==> config.mk <==
export PLATFORM = ihp-sg13g2
export DESIGN_NAME = fractal_sync_node_rf
export DESIGN_NICKNAME = d
export VERILOG_FILES = /design/src/rtl/fractal_sync_node_rf.sv
export SDC_FILE = /design/constraint.sdc
export NUM_CORES = 1
export LEC_CHECK = 0
export BUFFER_PORTS_ARGS = -buffer_cell sg13g2_buf_2
export CAP_MARGIN = 20
export CORE_MARGIN = 25
export CORE_UTILIZATION = 60
export CTS_BUF_LIST = sg13g2_buf_8
export CTS_CLUSTER_DIAMETER = 120
export DETAILED_ROUTE_END_ITERATION = 7
export MAX_ROUTING_LAYER = Metal4
export PLACE_DENSITY_LB_ADDON = 0.3
export SLEW_MARGIN = 20
export SYNTH_ARGS = -nofsm -noshare
export SYNTH_HDL_FRONTEND = slang
export SYNTH_SLANG_ARGS = --single-unit
==> constraint.sdc <==
create_clock -name clk_i -period 5.27 [get_ports clk_i]
set_input_delay 0.2635 -clock clk_i [delete_from_list [all_inputs] [get_ports clk_i]]
set_output_delay 0.2635 -clock clk_i [all_outputs]
set_load 0.05 [all_outputs]
==> src/rtl/fractal_sync_node_rf.sv <==
// rtl/fractal_sync_node_rf.sv - N-child fractal sync node: barrier aggregation table, RR arbiter, up/down outputs
module fractal_sync_node_rf #(
   parameter int N_CHILD  = 2,
   parameter int LVL_W    = 4,
   parameter int ID_W     = 4,
   parameter int NODE_LVL = 1
) (
   input  logic                       clk_i,
   input  logic                       rst_ni,
   input  logic [N_CHILD-1:0]         req_valid_i,
   output logic [N_CHILD-1:0]         req_ready_o,
   input  logic [N_CHILD*LVL_W-1:0]   req_lvl_i,
   input  logic [N_CHILD*ID_W-1:0]    req_id_i,
   input  logic [N_CHILD*N_CHILD-1:0] req_sd_i,
   output logic                       up_valid_o,
   input  logic                       up_ready_i,
   output logic [LVL_W-1:0]           up_lvl_o,
   output logic [ID_W-1:0]            up_id_o,
   output logic                       dn_valid_o,
   input  logic                       dn_ready_i,
   output logic [N_CHILD-1:0]         dn_mask_o,
   output logic [LVL_W-1:0]           dn_lvl_o,
   output logic [ID_W-1:0]            dn_id_o,
   output logic                       err_o,
   output logic [ID_W-1:0]            err_id_o
);
   localparam int DEPTH = 1 << ID_W;
   localparam int PTR_W = (N_CHILD > 1) ? $clog2(N_CHILD) : 1;
   localparam logic [LVL_W-1:0] NODE_LVL_L = LVL_W'(NODE_LVL);

   logic [PTR_W-1:0]   ptr_q, ptr_d;
   logic [DEPTH-1:0]   tv_q, tv_d;
   logic [LVL_W-1:0]   tl_q [DEPTH];
   logic [LVL_W-1:0]   tl_d [DEPTH];
   logic [N_CHILD-1:0] te_q [DEPTH];
   logic [N_CHILD-1:0] te_d [DEPTH];
   logic [N_CHILD-1:0] ta_q [DEPTH];
   logic [N_CHILD-1:0] ta_d [DEPTH];

   logic               up_valid_q, up_valid_d;
   logic [LVL_W-1:0]   up_lvl_q, up_lvl_d;
   logic [ID_W-1:0]    up_id_q, up_id_d;
   logic               dn_valid_q, dn_valid_d;
   logic [N_CHILD-1:0] dn_mask_q, dn_mask_d;
   logic [LVL_W-1:0]   dn_lvl_q, dn_lvl_d;
   logic [ID_W-1:0]    dn_id_q, dn_id_d;
   logic               err_q, err_d;
   logic [ID_W-1:0]    err_id_q, err_id_d;

   logic               stall, gnt_any, bad, done;
   logic [PTR_W-1:0]   gnt_idx;
   logic [N_CHILD-1:0] gnt_oh, r_sd, new_arr;
   logic [LVL_W-1:0]   r_lvl;
   logic [ID_W-1:0]    r_id;
   int                 cand;

   assign stall = (up_valid_q & ~up_ready_i) | (dn_valid_q & ~dn_ready_i);

   // Round-robin scan starting at ptr_q; first valid child wins.
   always_comb begin
      gnt_any = 1'b0;
      gnt_idx = '0;
      cand    = 0;
      for (int i = 0; i < N_CHILD; i++) begin
         cand = int'(ptr_q) + i;
         if (cand >= N_CHILD) cand = cand - N_CHILD;
         if (!stall && !gnt_any && req_valid_i[cand]) begin
            gnt_any = 1'b1;
            gnt_idx = PTR_W'(cand);
         end
      end
   end

   assign gnt_oh      = gnt_any ? (N_CHILD'(1) << gnt_idx) : '0;
   assign req_ready_o = gnt_oh;
   assign r_lvl       = req_lvl_i[gnt_idx*LVL_W +: LVL_W];
   assign r_id        = req_id_i[gnt_idx*ID_W +: ID_W];
   assign r_sd        = req_sd_i[gnt_idx*N_CHILD +: N_CHILD];
   assign new_arr     = (tv_q[r_id] ? ta_q[r_id] : '0) | gnt_oh;
   assign done        = (new_arr == r_sd);
   assign bad = (r_lvl < NODE_LVL_L) || (r_sd == '0) || !r_sd[gnt_idx]
             || (tv_q[r_id] && ((r_lvl != tl_q[r_id]) || (r_sd != te_q[r_id])))
             || (tv_q[r_id] && ((ta_q[r_id] & gnt_oh) != '0));

   always_comb begin
      ptr_d      = ptr_q;
      tv_d       = tv_q;
      tl_d       = tl_q;
      te_d       = te_q;
      ta_d       = ta_q;
      up_valid_d = up_valid_q & ~up_ready_i;
      up_lvl_d   = up_lvl_q;
      up_id_d    = up_id_q;
      dn_valid_d = dn_valid_q & ~dn_ready_i;
      dn_mask_d  = dn_mask_q;
      dn_lvl_d   = dn_lvl_q;
      dn_id_d    = dn_id_q;
      err_d      = 1'b0;
      err_id_d   = err_id_q;
      if (gnt_any) begin
         ptr_d = (int'(gnt_idx) == N_CHILD - 1) ? '0 : gnt_idx + 1'b1;
         if (bad) begin
            err_d    = 1'b1;
            err_id_d = r_id;
         end else if (done) begin
            tv_d[r_id] = 1'b0;
            // Levels below NODE_LVL were rejected above, so anything not ours goes up.
            if (r_lvl == NODE_LVL_L) begin
               dn_valid_d = 1'b1;
               dn_mask_d  = r_sd;
               dn_lvl_d   = r_lvl;
               dn_id_d    = r_id;
            end else begin
               up_valid_d = 1'b1;
               up_lvl_d   = r_lvl;
               up_id_d    = r_id;
            end
         end else begin
            tv_d[r_id] = 1'b1;
            tl_d[r_id] = r_lvl;
            te_d[r_id] = r_sd;
            ta_d[r_id] = new_arr;
         end
      end
   end

   always_ff @(posedge clk_i or negedge rst_ni) begin
      if (!rst_ni) begin
         ptr_q <= '0;
         tv_q  <= '0;
         for (int i = 0; i < DEPTH; i++) begin
            tl_q[i] <= '0;
            te_q[i] <= '0;
            ta_q[i] <= '0;
         end
         up_valid_q <= 1'b0;
         up_lvl_q   <= '0;
         up_id_q    <= '0;
         dn_valid_q <= 1'b0;
         dn_mask_q  <= '0;
         dn_lvl_q   <= '0;
         dn_id_q    <= '0;
         err_q      <= 1'b0;
         err_id_q   <= '0;
      end else begin
         ptr_q      <= ptr_d;
         tv_q       <= tv_d;
         tl_q       <= tl_d;
         te_q       <= te_d;
         ta_q       <= ta_d;
         up_valid_q <= up_valid_d;
         up_lvl_q   <= up_lvl_d;
         up_id_q    <= up_id_d;
         dn_valid_q <= dn_valid_d;
         dn_mask_q  <= dn_mask_d;
         dn_lvl_q   <= dn_lvl_d;
         dn_id_q    <= dn_id_d;
         err_q      <= err_d;
         err_id_q   <= err_id_d;
      end
   end

   assign up_valid_o = up_valid_q;
   assign up_lvl_o   = up_lvl_q;
   assign up_id_o    = up_id_q;
   assign dn_valid_o = dn_valid_q;
   assign dn_mask_o  = dn_mask_q;
   assign dn_lvl_o   = dn_lvl_q;
   assign dn_id_o    = dn_id_q;
   assign err_o      = err_q;
   assign err_id_o   = err_id_q;
endmodule
; ---- Yosys cells after proc, flatten, opt, wreduce, memory -nomap -nowiden
; Cells that the tools add are included.
[classes]
addsub = 4
magnitude_cmp = 10
eq_ne = 4
n_shift = 4
n_mux = 48
bitwise = 14
reduce_logical = 22
[ops]
columns = op, count
row1 = bitwise mux 32 bit, 2
row2 = bitwise mux 64 bit, 1
row3 = "less-than comparator 32 x 3 -> 1 bit, second input constant", 2
row4 = two-way mux 32 bit, 2
row5 = two-way mux 1 bit, 25
row6 = bitwise AND 16 bit, 1
row7 = binary-select mux 2 bit (select 4 bit), 2
row8 = binary-select mux 4 bit (select 4 bit), 1
row9 = demux 4 bit (select 4 bit), 1
row10 = two-way mux 16 bit, 1
row11 = inverter 16 bit, 1
row12 = OR 16 bit, 1
row13 = indexed part select 8 x 4 -> 4 bit, 2
row14 = two-way mux 2 bit, 7
row15 = two-way mux 4 bit, 3
row16 = demux 2 bit (select 4 bit), 1
row17 = AND reduction 4 bit, 2
row18 = logical AND 1 bit, 7
row19 = ">= comparator 5 bit, second input constant", 1
row20 = logical OR 1 bit, 5
row21 = "less-than comparator 4 x 5 -> 1 bit, second input constant", 1
row22 = "less-than comparator 5 x 1 -> 1 bit, second input constant", 1
row23 = inverter 1 bit, 5
row24 = inverter 4 -> 5 bit, 1
row25 = 26 further kinds, 30
[word_totals]
reg_bits = 170
inputBits = 26
output_inout_bits = 27

; ---- Longest topological paths before layout
; Gate-level depths: netlist (run 1).
[logic_depth]
word_depth = 23
mapped_depth = 17
ltp_nobuf = 11

; ---- Worst setup path after synthesis (run 1)
; Ideal clock, no wire load.
[synth_path]
path_kind = input to register
from = input req_id_i[5]
to = register ta_q[16] in the netlist's numbering
setup_ns = 0.122
t_arrival_ns = 1.976
required_time_ns = 5.148
path_slack_ns = 3.172
stages = 14
cell_sequence = buf_4 > buf_4 > buf_4 > mux4_1 > a22oi_1 > nand4_1 > xnor2_1 > and4_1 > a21oi_2 > buf_8 > buf_4 > nor3_2 > buf_8 > mux2_1
[synth_between]
elab_chain_cells = 12
elab_cells_between_ends = 34
cone_classes = 2 x order compare / 3 x eq/ne / 1 x shift / 15 x mux / 5 x bitwise / 8 x reduce/logical
[synth_lines]
columns = item, line_no
row1 = from (decl), 13  ; input logic [N_CHILD*ID_W-1:0] req_id_i,
row2 = indexed part select 8 x 4 -> 4 bit (*), 77  ; assign r_id = req_id_i[gnt_idx*ID_W +: ID_W];
row3 = inverter 4 -> 5 bit (not written as such), n/a
row4 = binary-select mux 4 bit (select 4 bit) or binary-select mux 2 bit (select 4 bit) (tied branches), 82  ; || (tv_q[r_id] && ((r_lvl != tl_q[r_id]) || (r_sd != te_q[r_id])))
row5 = two-way mux 4 bit (not written as such) or two-way mux 2 bit (tied branches) (2 in series), 82
row6 = != test 4 bit or != test 2 bit (tied branches), 82
row7 = logical OR 1 bit, 82
row8 = logical AND 1 bit, 82
row9 = logical OR 1 bit, 82
row10 = logical OR 1 bit, 83  ; || (tv_q[r_id] && ((ta_q[r_id] & gnt_oh) != '0));
row11 = inverter 1 bit (no line), n/a
row12 = AND reduction 3 bit (no line), n/a
row13 = to (signal assigned), 150  ; ta_q <= ta_d;
row14 = to (decl), 37  ; logic [N_CHILD-1:0] ta_q [DEPTH];
; Every way passes the cells marked *; elsewhere a longest branch is shown, timed or not. The select of a mux whose other input is x is not followed.
; A chain may end at the register's enable or synchronous reset.

; ---- Worst setup path after layout (run 1)
[layout_path]
from = register ptr_q
to = register tl_q[51] in the netlist's numbering
[layout_between]
elab_chain_cells = 23
elab_cells_between_ends = 66
cone_classes = 3 x add/sub / 5 x order compare / 3 x eq/ne / 4 x shift / 30 x mux / 5 x bitwise / 16 x reduce/logical
[layout_lines]
columns = item, line_no
row1 = from (decl), 31  ; logic [PTR_W-1:0] ptr_q, ptr_d;
row2 = from (signal assigned), 146  ; ptr_q <= ptr_d;
row3 = subtractor 1 x 2 -> 3 bit or >= comparator 1 x 2 -> 1 bit (tied branches), 66  ; if (cand >= N_CHILD) cand = cand - N_CHILD;
row4 = two-way mux 32 bit, 66
row5 = two-way mux 1 bit (not written as such) (3 in series), 67  ; if (!stall && !gnt_any && req_valid_i[cand]) begin
row6 = logical AND 1 bit, 67
row7 = two-way mux 1 bit, 67
row8 = zero test 1 bit, 67
row9 = logical AND 1 bit (2 in series), 67
row10 = two-way mux 1 bit, 67
row11 = [... 3 more ...], n/a
row12 = two-way mux 4 bit (not written as such) or two-way mux 2 bit (tied branches) (2 in series), 82
row13 = != test 4 bit or != test 2 bit (tied branches), 82
row14 = logical OR 1 bit, 82
row15 = logical AND 1 bit, 82
row16 = logical OR 1 bit, 82
row17 = logical OR 1 bit, 83
row18 = inverter 1 bit (no line), n/a
row19 = AND reduction 3 bit (no line), n/a
row20 = to (signal assigned), 148  ; tl_q <= tl_d;
row21 = to (decl), 33  ; logic [LVL_W-1:0] tl_q [DEPTH];
; Parallel ways exist; a longest one is shown, timed or not. The select of a mux whose other input is x is not followed.

==> results.sh, run 1 <==
export IMPL_cp_max_fo=8
export IMPL_syn_cell_area_sq_um=17600
export IMPL_ys_seq_area_frac=0.473
export IMPL_clock_skew_final_ps=10.2
export IMPL_regArea_sq_um=8330
export IMPL_finish_utilization=0.666
export IMPL_post_cts_setup_buffer_count=0
export IMPL_synthesis_instances=735
export IMPL_critPathBufInv=6
export IMPL_drv_slew=0
export IMPL_end_kind="register"
export IMPL_nets=888
export IMPL_crit_path_start_kind="register"
export IMPL_nFillCells=1228
export IMPL_dr_total_vias=6535
export IMPL_arrival_ps=3670
export IMPL_reg2reg_to="tl_q[51]"
export IMPL_leakagePower_nw=732
export IMPL_critPathRequiredTime_ps=5450
export IMPL_hp_class="in -> reg"
export IMPL_synth_top_area_cell="dfrbpq_1"
export IMPL_drc=0
export IMPL_dr_pass1_iters=4
export IMPL_num_tap_cells=0
export IMPL_swShare=0.240
export IMPL_port_buffers=52
export IMPL_crit_top_cell="buf_1"
export IMPL_gr_usage_metal2=0.236
export IMPL_switchingPower_mw=1.14
export IMPL_power_density_nw_per_um2=250
export IMPL_path_class="reg -> reg"
export IMPL_fp_dieH_um=221
export IMPL_layout_commonest_cell="mux2_1"
export IMPL_cts_tree="built"
export IMPL_grt_start_max_net_pins=17
export IMPL_grt_overflow_total=0
export IMPL_grt_pass1_vias=7014
export IMPL_syn_to_final_growth_pct=7.47
export IMPL_numCtsBuffers=49
export IMPL_final_cell_mix="mux2_1 (173), dfrbpq_1 (170), buf_1 (101)"
export IMPL_path_clk_slew_ps=30
export IMPL_synth_distinct_cells=37
export IMPL_multiInputGateArea_sq_um=8110
export IMPL_min_period_ps=3490
export IMPL_worst_pin_slew_ps=705
export IMPL_regToRegSetupSlack_ps=1780
export IMPL_rr_startpoint="ptr_q"
export IMPL_fin_crit_sh=0.663
export IMPL_cp_top_family="simple AND/OR/NAND/NOR gates"
export IMPL_p_seq_frac=0.545
export IMPL_power_ir_vdd_worst_mv=2.52
export IMPL_hpwl_um=26600
export IMPL_outcome="finished with violations"
export IMPL_whs_endpoint="ptr_q"
export IMPL_drive_above_1_share=0.144
export IMPL_grt_util_metal3=0.152
export IMPL_slowest_delay_ps=590
export IMPL_hold_depth=3
export IMPL_final_setup_tns_ps=0
export IMPL_ctsLongestPathBuffers=3
export IMPL_grtUsageTotal=0.132
export IMPL_numClockSinks=170
export IMPL_crit_chain="nand2b_1 -> nand4_1 -> inv_8 -> buf_1 -> buf_1 -> nand2_1 -> o21ai_1 -> xnor2_1 -> and4_1 -> a21oi_2 -> buf_1 -> buf_1 -> nor3_2 -> buf_1 -> mux2_1"
export IMPL_synth_fp_nets=761
export IMPL_ys_ff_latch=170
export IMPL_antenna_found_initial=0
export IMPL_initial_utilization=0.620
export IMPL_grt_pass1_wl_um=52800
export IMPL_synthDominantCellAreaShare=0.473
export IMPL_root_buffer="buf_8"
export IMPL_rsz0062_at_grt="false"
export IMPL_dieArea_sq_um=49000
export IMPL_violations="fanout limit"
export IMPL_p_clk_frac=0.227
export IMPL_combPwrFrac=0.227
export IMPL_busiest_layer="Metal2"
export IMPL_avgSynthCellArea_sq_um=24.0
export IMPL_hold_buffers=0
export IMPL_worstSkewPairLatency_ps=310
export IMPL_setup_viol=0
export IMPL_viasPerCell=7.51
export IMPL_fp_dieW_um=221
export IMPL_avgRoutedWirePerCell_um=40.0
export IMPL_rows=44
export IMPL_ant_nets=0
export IMPL_netlist_top_cells_area="dfrbpq_1 (47%), mux2_1 (18%), mux4_1 (14%)"
export IMPL_drt_iter0_markers=466
export IMPL_p_int_mw=3.59
export IMPL_synth_main_ff_cell="dfrbpq_1"
export IMPL_fanout_violations=1
export IMPL_max_freq_mhz=286
export IMPL_hold_violations=0
export IMPL_post_cts_resized=0
export IMPL_worstHoldStart="req_valid_i[0]"
export IMPL_wl_um=34800
export IMPL_max_slew_margin=0.719
export IMPL_yosys_warnings=1
export IMPL_grtUsagemetal4=0.00190
export IMPL_r2r_cells=15
export IMPL_coreArea_sq_um=28400
export IMPL_finalWeightedCongestion=0.700
export IMPL_antenna_cells=0
export IMPL_cts_max_level=5
export IMPL_maxCapViolCount=0
export IMPL_critPathSlowestCell="nand4_1"
export IMPL_ios=53
## synth_stat cells (15+ instances only)
cell,number
buf_2,15
and2_1,16
buf_1,16
nand2b_1,18
buf_4,31
nand2_1,29
nand3_1,21
mux4_1,66
dfrbpq_1,170
o21ai_1,20
nor2_1,17
mux2_1,173
a22oi_1,16
## metrics by stage
| stage | worst slack [ps] | std cells | hold slack (ps) | power, mW | cell area (sq um) |
|---|---|---|---|---|---|
| detailed placement | 1770 | 811 | 266 | 3.65 | 17700 |
| CTS | 1850 | 870 | 150 | 4.72 | 18900 |
| global route | 1590 | 870 | 159 | 4.89 | 18900 |
| floorplan | 3170 | 735 | 270 | 3.37 | 17600 |
| global placement | 1860 | 811 | 264 | 3.60 | 17700 |
| finish | 1780 | 870 | 175 | 4.73 | 18900 |
## metal layers
metal | wire, um | up-vias
Metal5 | 0 | -
Metal4 | 1190 | 0
Metal3 | 15900 | 172
Metal2 | 17700 | 3176
Metal1 | - | 3187
## power by group through the flow
stage	logic (mW)	registers [mW]	clock network [mW]
6_report	1.08	2.58	1.08
5_1_grt	1.14	2.61	1.13
4_1_cts	1.07	2.58	1.08
3_5_place_dp	1.06	2.59	0
3_3_place_gp	1.04	2.56	0
2_1_floorplan	0.757	2.62	0
## registers in the layout, indices dropped and copies added (netlist names)
register	count
dn_mask_o	2
err_o	1
tv_q	16
dn_lvl_o	4
ptr_q	1
ta_q	32
err_id_o	4
up_id_o	4
tl_q	64
te_q	32
up_lvl_o	4
dn_id_o	4
dn_valid_o	1
up_valid_o	1
## cell type report
type                    instances  area share
inverters                      12     0.00412
flip-flops and latches        170       0.440
clock buffers                  49      0.0610
multi-input cells             476       0.428
clock inverters                10     0.00287
repair buffers                153      0.0636
## worst min-delay path, stage by stage
cell and delay, ps:
buf_2 70, nand2_1 50, a22oi_1 60
## logic make-up after synthesis
group,count (synthesis),share of synthesized area
flops,170,0.473
simple gates,165,0.0930
buf+inv,89,0.0668
compound gates,63,0.0388
xor+xnor,8,0.00659
mux,240,0.322
## worst max path at each step
stage | start | endpoint | cells past startpoint
2_1_floorplan | req_id_i[5] | ta_q[16] | 14
5_1_grt | ptr_q | ta_q[29] | 15
3_5_place_dp | up_ready_i | tl_q[56] | 16
6_report | ptr_q | tl_q[51] | 15
3_3_place_gp | req_id_i[0] | tl_q[50] | 16
4_1_cts | ptr_q | tl_q[56] | 15
(Power assumes the default switching activity.)
==> run 2, diff against run 1 <==
Clock period 5.27 ns to 3.4 ns, I/O delays scaled along.
==> run 2 against run 1 <==
  * The flow still finishes with violations (fanout limit)
  * Non-clock buffer count up 15
  * Maximum frequency increased by 17%
  * Final cell count up 1.7%
  * Core utilization grew 0.48 points
  * Wire length is 0.91% higher
  * First-iteration DRC count decreased by 23%
  * Via count up 1.9%
  * Clock power rose by 54%
  * Power rose by 55%
  * Largest cell class unchanged
==> results.sh, run 2 (same netlist as run 1, synthesis figures left out) <==
export IMPL_power_density_nw_per_um2=384
export IMPL_numClockSinks=170
export IMPL_hold_violations=0
export IMPL_dr_total_vias=6661
export IMPL_crit_path_start_kind="register"
export IMPL_total_power_mw=7.33
export IMPL_grtUsageTotal=0.134
export IMPL_place_inst=826
export IMPL_hold_buffers=0
export IMPL_gr_usage_metal2=0.238
export IMPL_grt_pass1_wl_um=53900
export IMPL_slowest_delay_ps=470
export IMPL_ant_nets=0
export IMPL_numCtsBuffers=49
export IMPL_largest_register="tl_q"
export IMPL_root_buffer="buf_8"
export IMPL_dr_pass1_iters=4
export IMPL_path_class="reg -> reg"
export IMPL_fanout_violations=1
export IMPL_grt_overflow_total=0
export IMPL_busiest_layer="Metal2"
export IMPL_post_cts_resized=0
export IMPL_fin_crit_sh=0.878
export IMPL_num_tap_cells=0
export IMPL_path_clk_slew_ps=30
export IMPL_drive_above_1_share=0.158
export IMPL_fp_dieH_um=221
export IMPL_critPathSlowestCell="nand4_1"
export IMPL_post_cts_setup_buffer_count=0
export IMPL_final_cell_mix="mux2_1 (173), dfrbpq_1 (170), buf_1 (101)"
export IMPL_ctsLongestPathBuffers=3
export IMPL_final_setup_tns_ps=0
export IMPL_port_buffers=52
export IMPL_combPwrFrac=0.228
export IMPL_drt_iter0_markers=361
export IMPL_reg_top3="tl_q x64, ta_q x32, te_q x32"
export IMPL_hpwl_um=27200
export IMPL_rows=44
export IMPL_syn_to_final_growth_pct=8.24
export IMPL_crit_top_cell="buf_1"
export IMPL_hp_class="in -> reg"
export IMPL_finalNonFillerCells=885
export IMPL_fp_dieW_um=221
export IMPL_nets=903
export IMPL_fin_ws_ps=416
export IMPL_antenna_found_initial=0
export IMPL_cp_max_fo=8
export IMPL_rsz0062_at_grt="false"
export IMPL_finish_utilization=0.671
export IMPL_p_seq_frac=0.545
export IMPL_dieArea_sq_um=49000
export IMPL_whs_ps=75.2
export IMPL_p_int_mw=5.57
export IMPL_grtUsagemetal4=0.00335
export IMPL_avgRoutedWirePerCell_um=39.7
export IMPL_finalWeightedCongestion=0.697
export IMPL_wl_um=35100
export IMPL_leakagePower_nw=722
export IMPL_cts_max_level=5
export IMPL_largest_register_ffs=64
export IMPL_grt_start_max_net_pins=17
export IMPL_end_kind="register"
export IMPL_max_freq_mhz=335
export IMPL_drc=0
export IMPL_power_ir_vdd_worst_mv=3.23
export IMPL_outcome="finished with violations"
export IMPL_arrival_ps=3160
export IMPL_grt_pass1_vias=7185
export IMPL_initial_utilization=0.620
export IMPL_cts_tree="built"
export IMPL_coreArea_sq_um=28400
export IMPL_min_period_ps=2980
export IMPL_max_slew_margin=0.783
export IMPL_critPathRequiredTime_ps=3580
export IMPL_drv_slew=0
export IMPL_setup_viol=0
export IMPL_grt_util_metal3=0.155
export IMPL_critPathBufInv=4
export IMPL_violations="fanout limit"
export IMPL_viasPerCell=7.53
export IMPL_worst_pin_slew_ps=545
export IMPL_dp_slack_ps=415
export IMPL_ios=53
export IMPL_worstSkewPairLatency_ps=310
export IMPL_crit_chain="nand2b_1 -> nand4_1 -> buf_1 -> buf_1 -> nand3_1 -> nand4_1 -> or2_1 -> or3_1 -> a221oi_1 -> mux2_2 -> buf_1 -> or4_1 -> buf_1 -> mux2_1"
export IMPL_p_clk_frac=0.227
export IMPL_cp_top_family="simple AND/OR/NAND/NOR gates"
export IMPL_maxCapViolCount=0
export IMPL_clock_skew_final_ps=8.10
export IMPL_switchingPower_mw=1.75
export IMPL_layout_commonest_cell="mux2_1"
export IMPL_placed_cell_area_sq_um=17900
export IMPL_final_cell_area_sq_um=19100
export IMPL_swShare=0.239
export IMPL_antenna_cells=0
-- run 2: path summary, 6_finish.rpt --
path / startpoint / end / cells after the start / slack [ps]
setup / recovery: ptr_q / te_q[5] / 14 / 420
hold / removal: req_valid_i[0] / ptr_q / 3 / 80
setup reg to reg: ptr_q / te_q[5] / 14 / 420
hold reg to reg: dn_lvl_o[2] / dn_lvl_o[2] / 1 / 270
max in group asynchronous: rst_ni / tl_q[17] / 5 / 2280
min in group asynchronous: rst_ni / ta_q[5] / 1 / 90
-- run 2: power by group through the flow --
stage,registers (mW),clock network (mW),logic [mW]
floorplan,4.06,0,1.17
global placement,3.97,0,1.63
detailed placement,4.01,0,1.65
CTS,3.99,1.67,1.67
global route,4.05,1.76,1.79
finish,3.99,1.66,1.67
-- run 2: cell type report --
cell class / instances / area (sq um)
clock buffers: 49 / 1160
clock inverters: 10 / 54.4
fillers: 1233 / 9350
inverters: 12 / 78.0
multi-input cells: 476 / 8110
flip-flops and latches: 170 / 8330
repair buffers: 168 / 1340
-- run 2: metal layers --
layer / vias to the layer above / routed length (um)
Metal3: 223 / 16000
Metal5: - / 0
Metal4: 0 / 1600
Metal2: 3216 / 17600
Metal1: 3222 / -
-- run 2: worst reg2reg max path: stages (launching register included) --
cell and delay, ps:
dfrbpq_1 190, nand2b_1 90, nand4_1 470, buf_1 210, buf_1 150, nand3_1 70, nand4_1 90, or2_1 180
or3_1 170, a221oi_1 160, mux2_2 200, buf_1 230, or4_1 210, buf_1 220, mux2_1 230
==> run 3, diff against run 2 <==
Settings changed: ABC_AREA from default to 1.
Clock period 3.4 ns to 2.9 ns, I/O delays scaled along.
==> run 3 against run 2 <==
  * Clock power up 17%
  * The run still ends with fanout limit unresolved
  * Maximum frequency up 8.5%
  * Area after synthesis down 4.5%
  * Critical path depth up 11
  * First-iteration DRC count up 16%
  * Critical endpoint is now tl_q[34]
==> results.sh, run 3 <==
export IMPL_nets=1385
export IMPL_syn_cell_area_sq_um=16800
export IMPL_ctsLongestPathBuffers=3
export IMPL_numCtsBuffers=49
export IMPL_clock_skew_final_ps=9.34
export IMPL_fin_ws_ps=149
export IMPL_maxCapViolCount=0
export IMPL_largest_register_ffs=64
export IMPL_max_slew_margin=0.834
export IMPL_drt_iter0_markers=418
export IMPL_placed_cell_area_sq_um=17300
export IMPL_dr_total_vias=8329
export IMPL_crit_path_start_kind="register"
export IMPL_wl_um=35400
export IMPL_hp_class="in -> reg"
export IMPL_largest_register="tl_q"
export IMPL_arrival_ps=2920
export IMPL_root_buffer="buf_8"
export IMPL_num_tap_cells=0
export IMPL_ant_nets=0
export IMPL_path_class="reg -> reg"
export IMPL_worstHoldStart="up_ready_i"
export IMPL_synth_fp_nets=1183
export IMPL_worstSkewPairLatency_ps=310
export IMPL_min_period_ps=2750
export IMPL_cp_max_fo=8
export IMPL_coreArea_sq_um=27200
export IMPL_regArea_sq_um=8330
export IMPL_power_density_nw_per_um2=489
export IMPL_r2r_cells=25
export IMPL_yosys_warnings=1
export IMPL_fp_dieW_um=217
export IMPL_syn_to_final_growth_pct=11.7
export IMPL_antenna_found_initial=0
export IMPL_synth_comb_area_leader="simple AND/OR/NAND/NOR gates"
export IMPL_synthXorXnorAreaFrac=0.00259
export IMPL_synth_compound_area_frac=0.0562
export IMPL_hpwl_um=27100
export IMPL_synth_distinct_cells=25
export IMPL_fp_dieH_um=217
export IMPL_multiInputGateArea_sq_um=6960
export IMPL_rows=43
export IMPL_whs_ps=34.4
export IMPL_yosys_area_share_simple=0.354
export IMPL_dp_slack_ps=79.5
export IMPL_max_freq_mhz=363
export IMPL_outcome="finished with violations"
export IMPL_nFillCells=1367
export IMPL_viasPerCell=6.09
export IMPL_grtUsageTotal=0.136
export IMPL_port_buffers=52
export IMPL_hold_violations=0
export IMPL_dr_pass1_iters=5
export IMPL_rr_startpoint="dn_valid_o"
export IMPL_synthesis_instances=1157
export IMPL_fin_crit_sh=0.949
export IMPL_grt_pass1_vias=8069
export IMPL_synth_main_ff_cell="dfrbpq_1"
export IMPL_cts_max_level=5
export IMPL_initial_utilization=0.620
export IMPL_reg2reg_to="tl_q[34]"
export IMPL_synth_common_cells="nand2_1 (458), dfrbpq_1 (170), nand3_1 (110)"
export IMPL_numClockSinks=170
export IMPL_ys_ff_latch=170
export IMPL_critPathRequiredTime_ps=3070
export IMPL_antenna_cells=0
export IMPL_final_cell_area_sq_um=18800
export IMPL_leakagePower_nw=627
export IMPL_dieArea_sq_um=47300
export IMPL_grt_start_max_net_pins=17
export IMPL_avgSynthCellArea_sq_um=14.5
export IMPL_drc=0
export IMPL_whs_endpoint="up_valid_o"
export IMPL_power_ir_vdd_worst_mv=25.0
export IMPL_avgRoutedWirePerCell_um=25.9
export IMPL_worstSetupStartpoint="dn_valid_o"
export IMPL_end_kind="register"
export IMPL_synth_most_common_cell="nand2_1"
export IMPL_reg_top3="tl_q x64, ta_q x32, te_q x32"
export IMPL_synthDominantCellAreaShare=0.495
export IMPL_worst_pin_slew_ps=416
export IMPL_total_power_mw=9.20
export IMPL_layout_commonest_cell="nand2_1"
export IMPL_drive_above_1_share=0.158
export IMPL_grt_overflow_total=0
export IMPL_fanout_violations=1
export IMPL_final_setup_tns_ps=0
export IMPL_violations="fanout limit"
export IMPL_drv_slew=0
export IMPL_ios=53
export IMPL_finalWeightedCongestion=0.702
export IMPL_netlist_top_cells_area="dfrbpq_1 (49%), nand2_1 (20%), nand3_1 (5.9%)"
export IMPL_ys_seq_area_frac=0.495
export IMPL_regToRegSetupSlack_ps=150
export IMPL_synth_mux_area_frac=0
export IMPL_final_cell_mix="nand2_1 (458), dfrbpq_1 (170), buf_1 (136)"
export IMPL_setup_viol=0
export IMPL_hold_depth=3
export IMPL_grt_pass1_wl_um=53800
export IMPL_cts_tree="built"
export IMPL_path_clk_slew_ps=30
export IMPL_synth_top_area_cell="dfrbpq_1"
[run 3: power breakdown]
group | internal [mW] | switching [mW] | total [mW]
Clock | 1.25 | 0.705 | 1.95
Combinational | 0.828 | 1.56 | 2.39
Sequential | 4.52 | 0.335 | 4.86
[run 3: how the worst max path moves through the flow]
stage                     to
detailed placement  tl_q[24]
global route        tl_q[34]
finish              tl_q[34]
floorplan           tl_q[11]
global placement     tl_q[2]
CTS                  te_q[5]
[run 3: layout make-up]
cell class / count / share of cell area
Multi-Input combinational cell: 861 / 0.370
Clock inverter: 10 / 0.00289
Timing Repair Buffer: 230 / 0.107
Sequential cell: 170 / 0.443
Inverter: 47 / 0.0155
Clock buffer: 49 / 0.0615
[run 3: worst max-delay path, cell delays in order, from the launching register on]
cell and delay (ps):
dfrbpq_1 180, inv_2 30, nor2_2 30, nor2_2 130
nand2_2 140, buf_1 140, o21ai_1 110, buf_2 150
nor2_1 70, inv_2 100, buf_1 150, nor2_2 60
nor2_2 90, nand2_1 90, nand2_1 50, nand2_1 60
nor2_1 60, nand2_1 50, nor2_1 70, nor2b_1 50
nor3_2 140, buf_8 140, buf_1 130, nand2_2 140
buf_2 150, o21ai_1 110
[run 3: cell families after synthesis]
kind of cell	count (synthesis)
AOI/OAI and AO/OA	102
xor gates and xnor gates	3
buffers and inverters	126
DFF	170
and+or+nand+nor	756
[run 3: metrics by stage]
stage | utilization | instances
2_1_floorplan | - | 1157
3_3_place_gp | 0.637 | 1279
3_5_place_dp | 0.637 | 1279
4_1_cts | 0.682 | 1338
5_1_grt | 0.693 | 1367
6_report | 0.693 | 1367
[run 3: timing repair]
item	CTS	global route
resized for setup	0	16
hold endpoints to repair	0	0
hold buffers	0	0
setup buffers	0	30
endpoints found under the setup margin	0	149
[run 3: per-layer routing]
metal   wire length [um]  global-route usage  vias up
Metal5                 0                   -        -
Metal4              1760                   0        0
Metal3             16400               0.165      281
Metal2             17300               0.234     3868
Metal1                 -                   -     4180
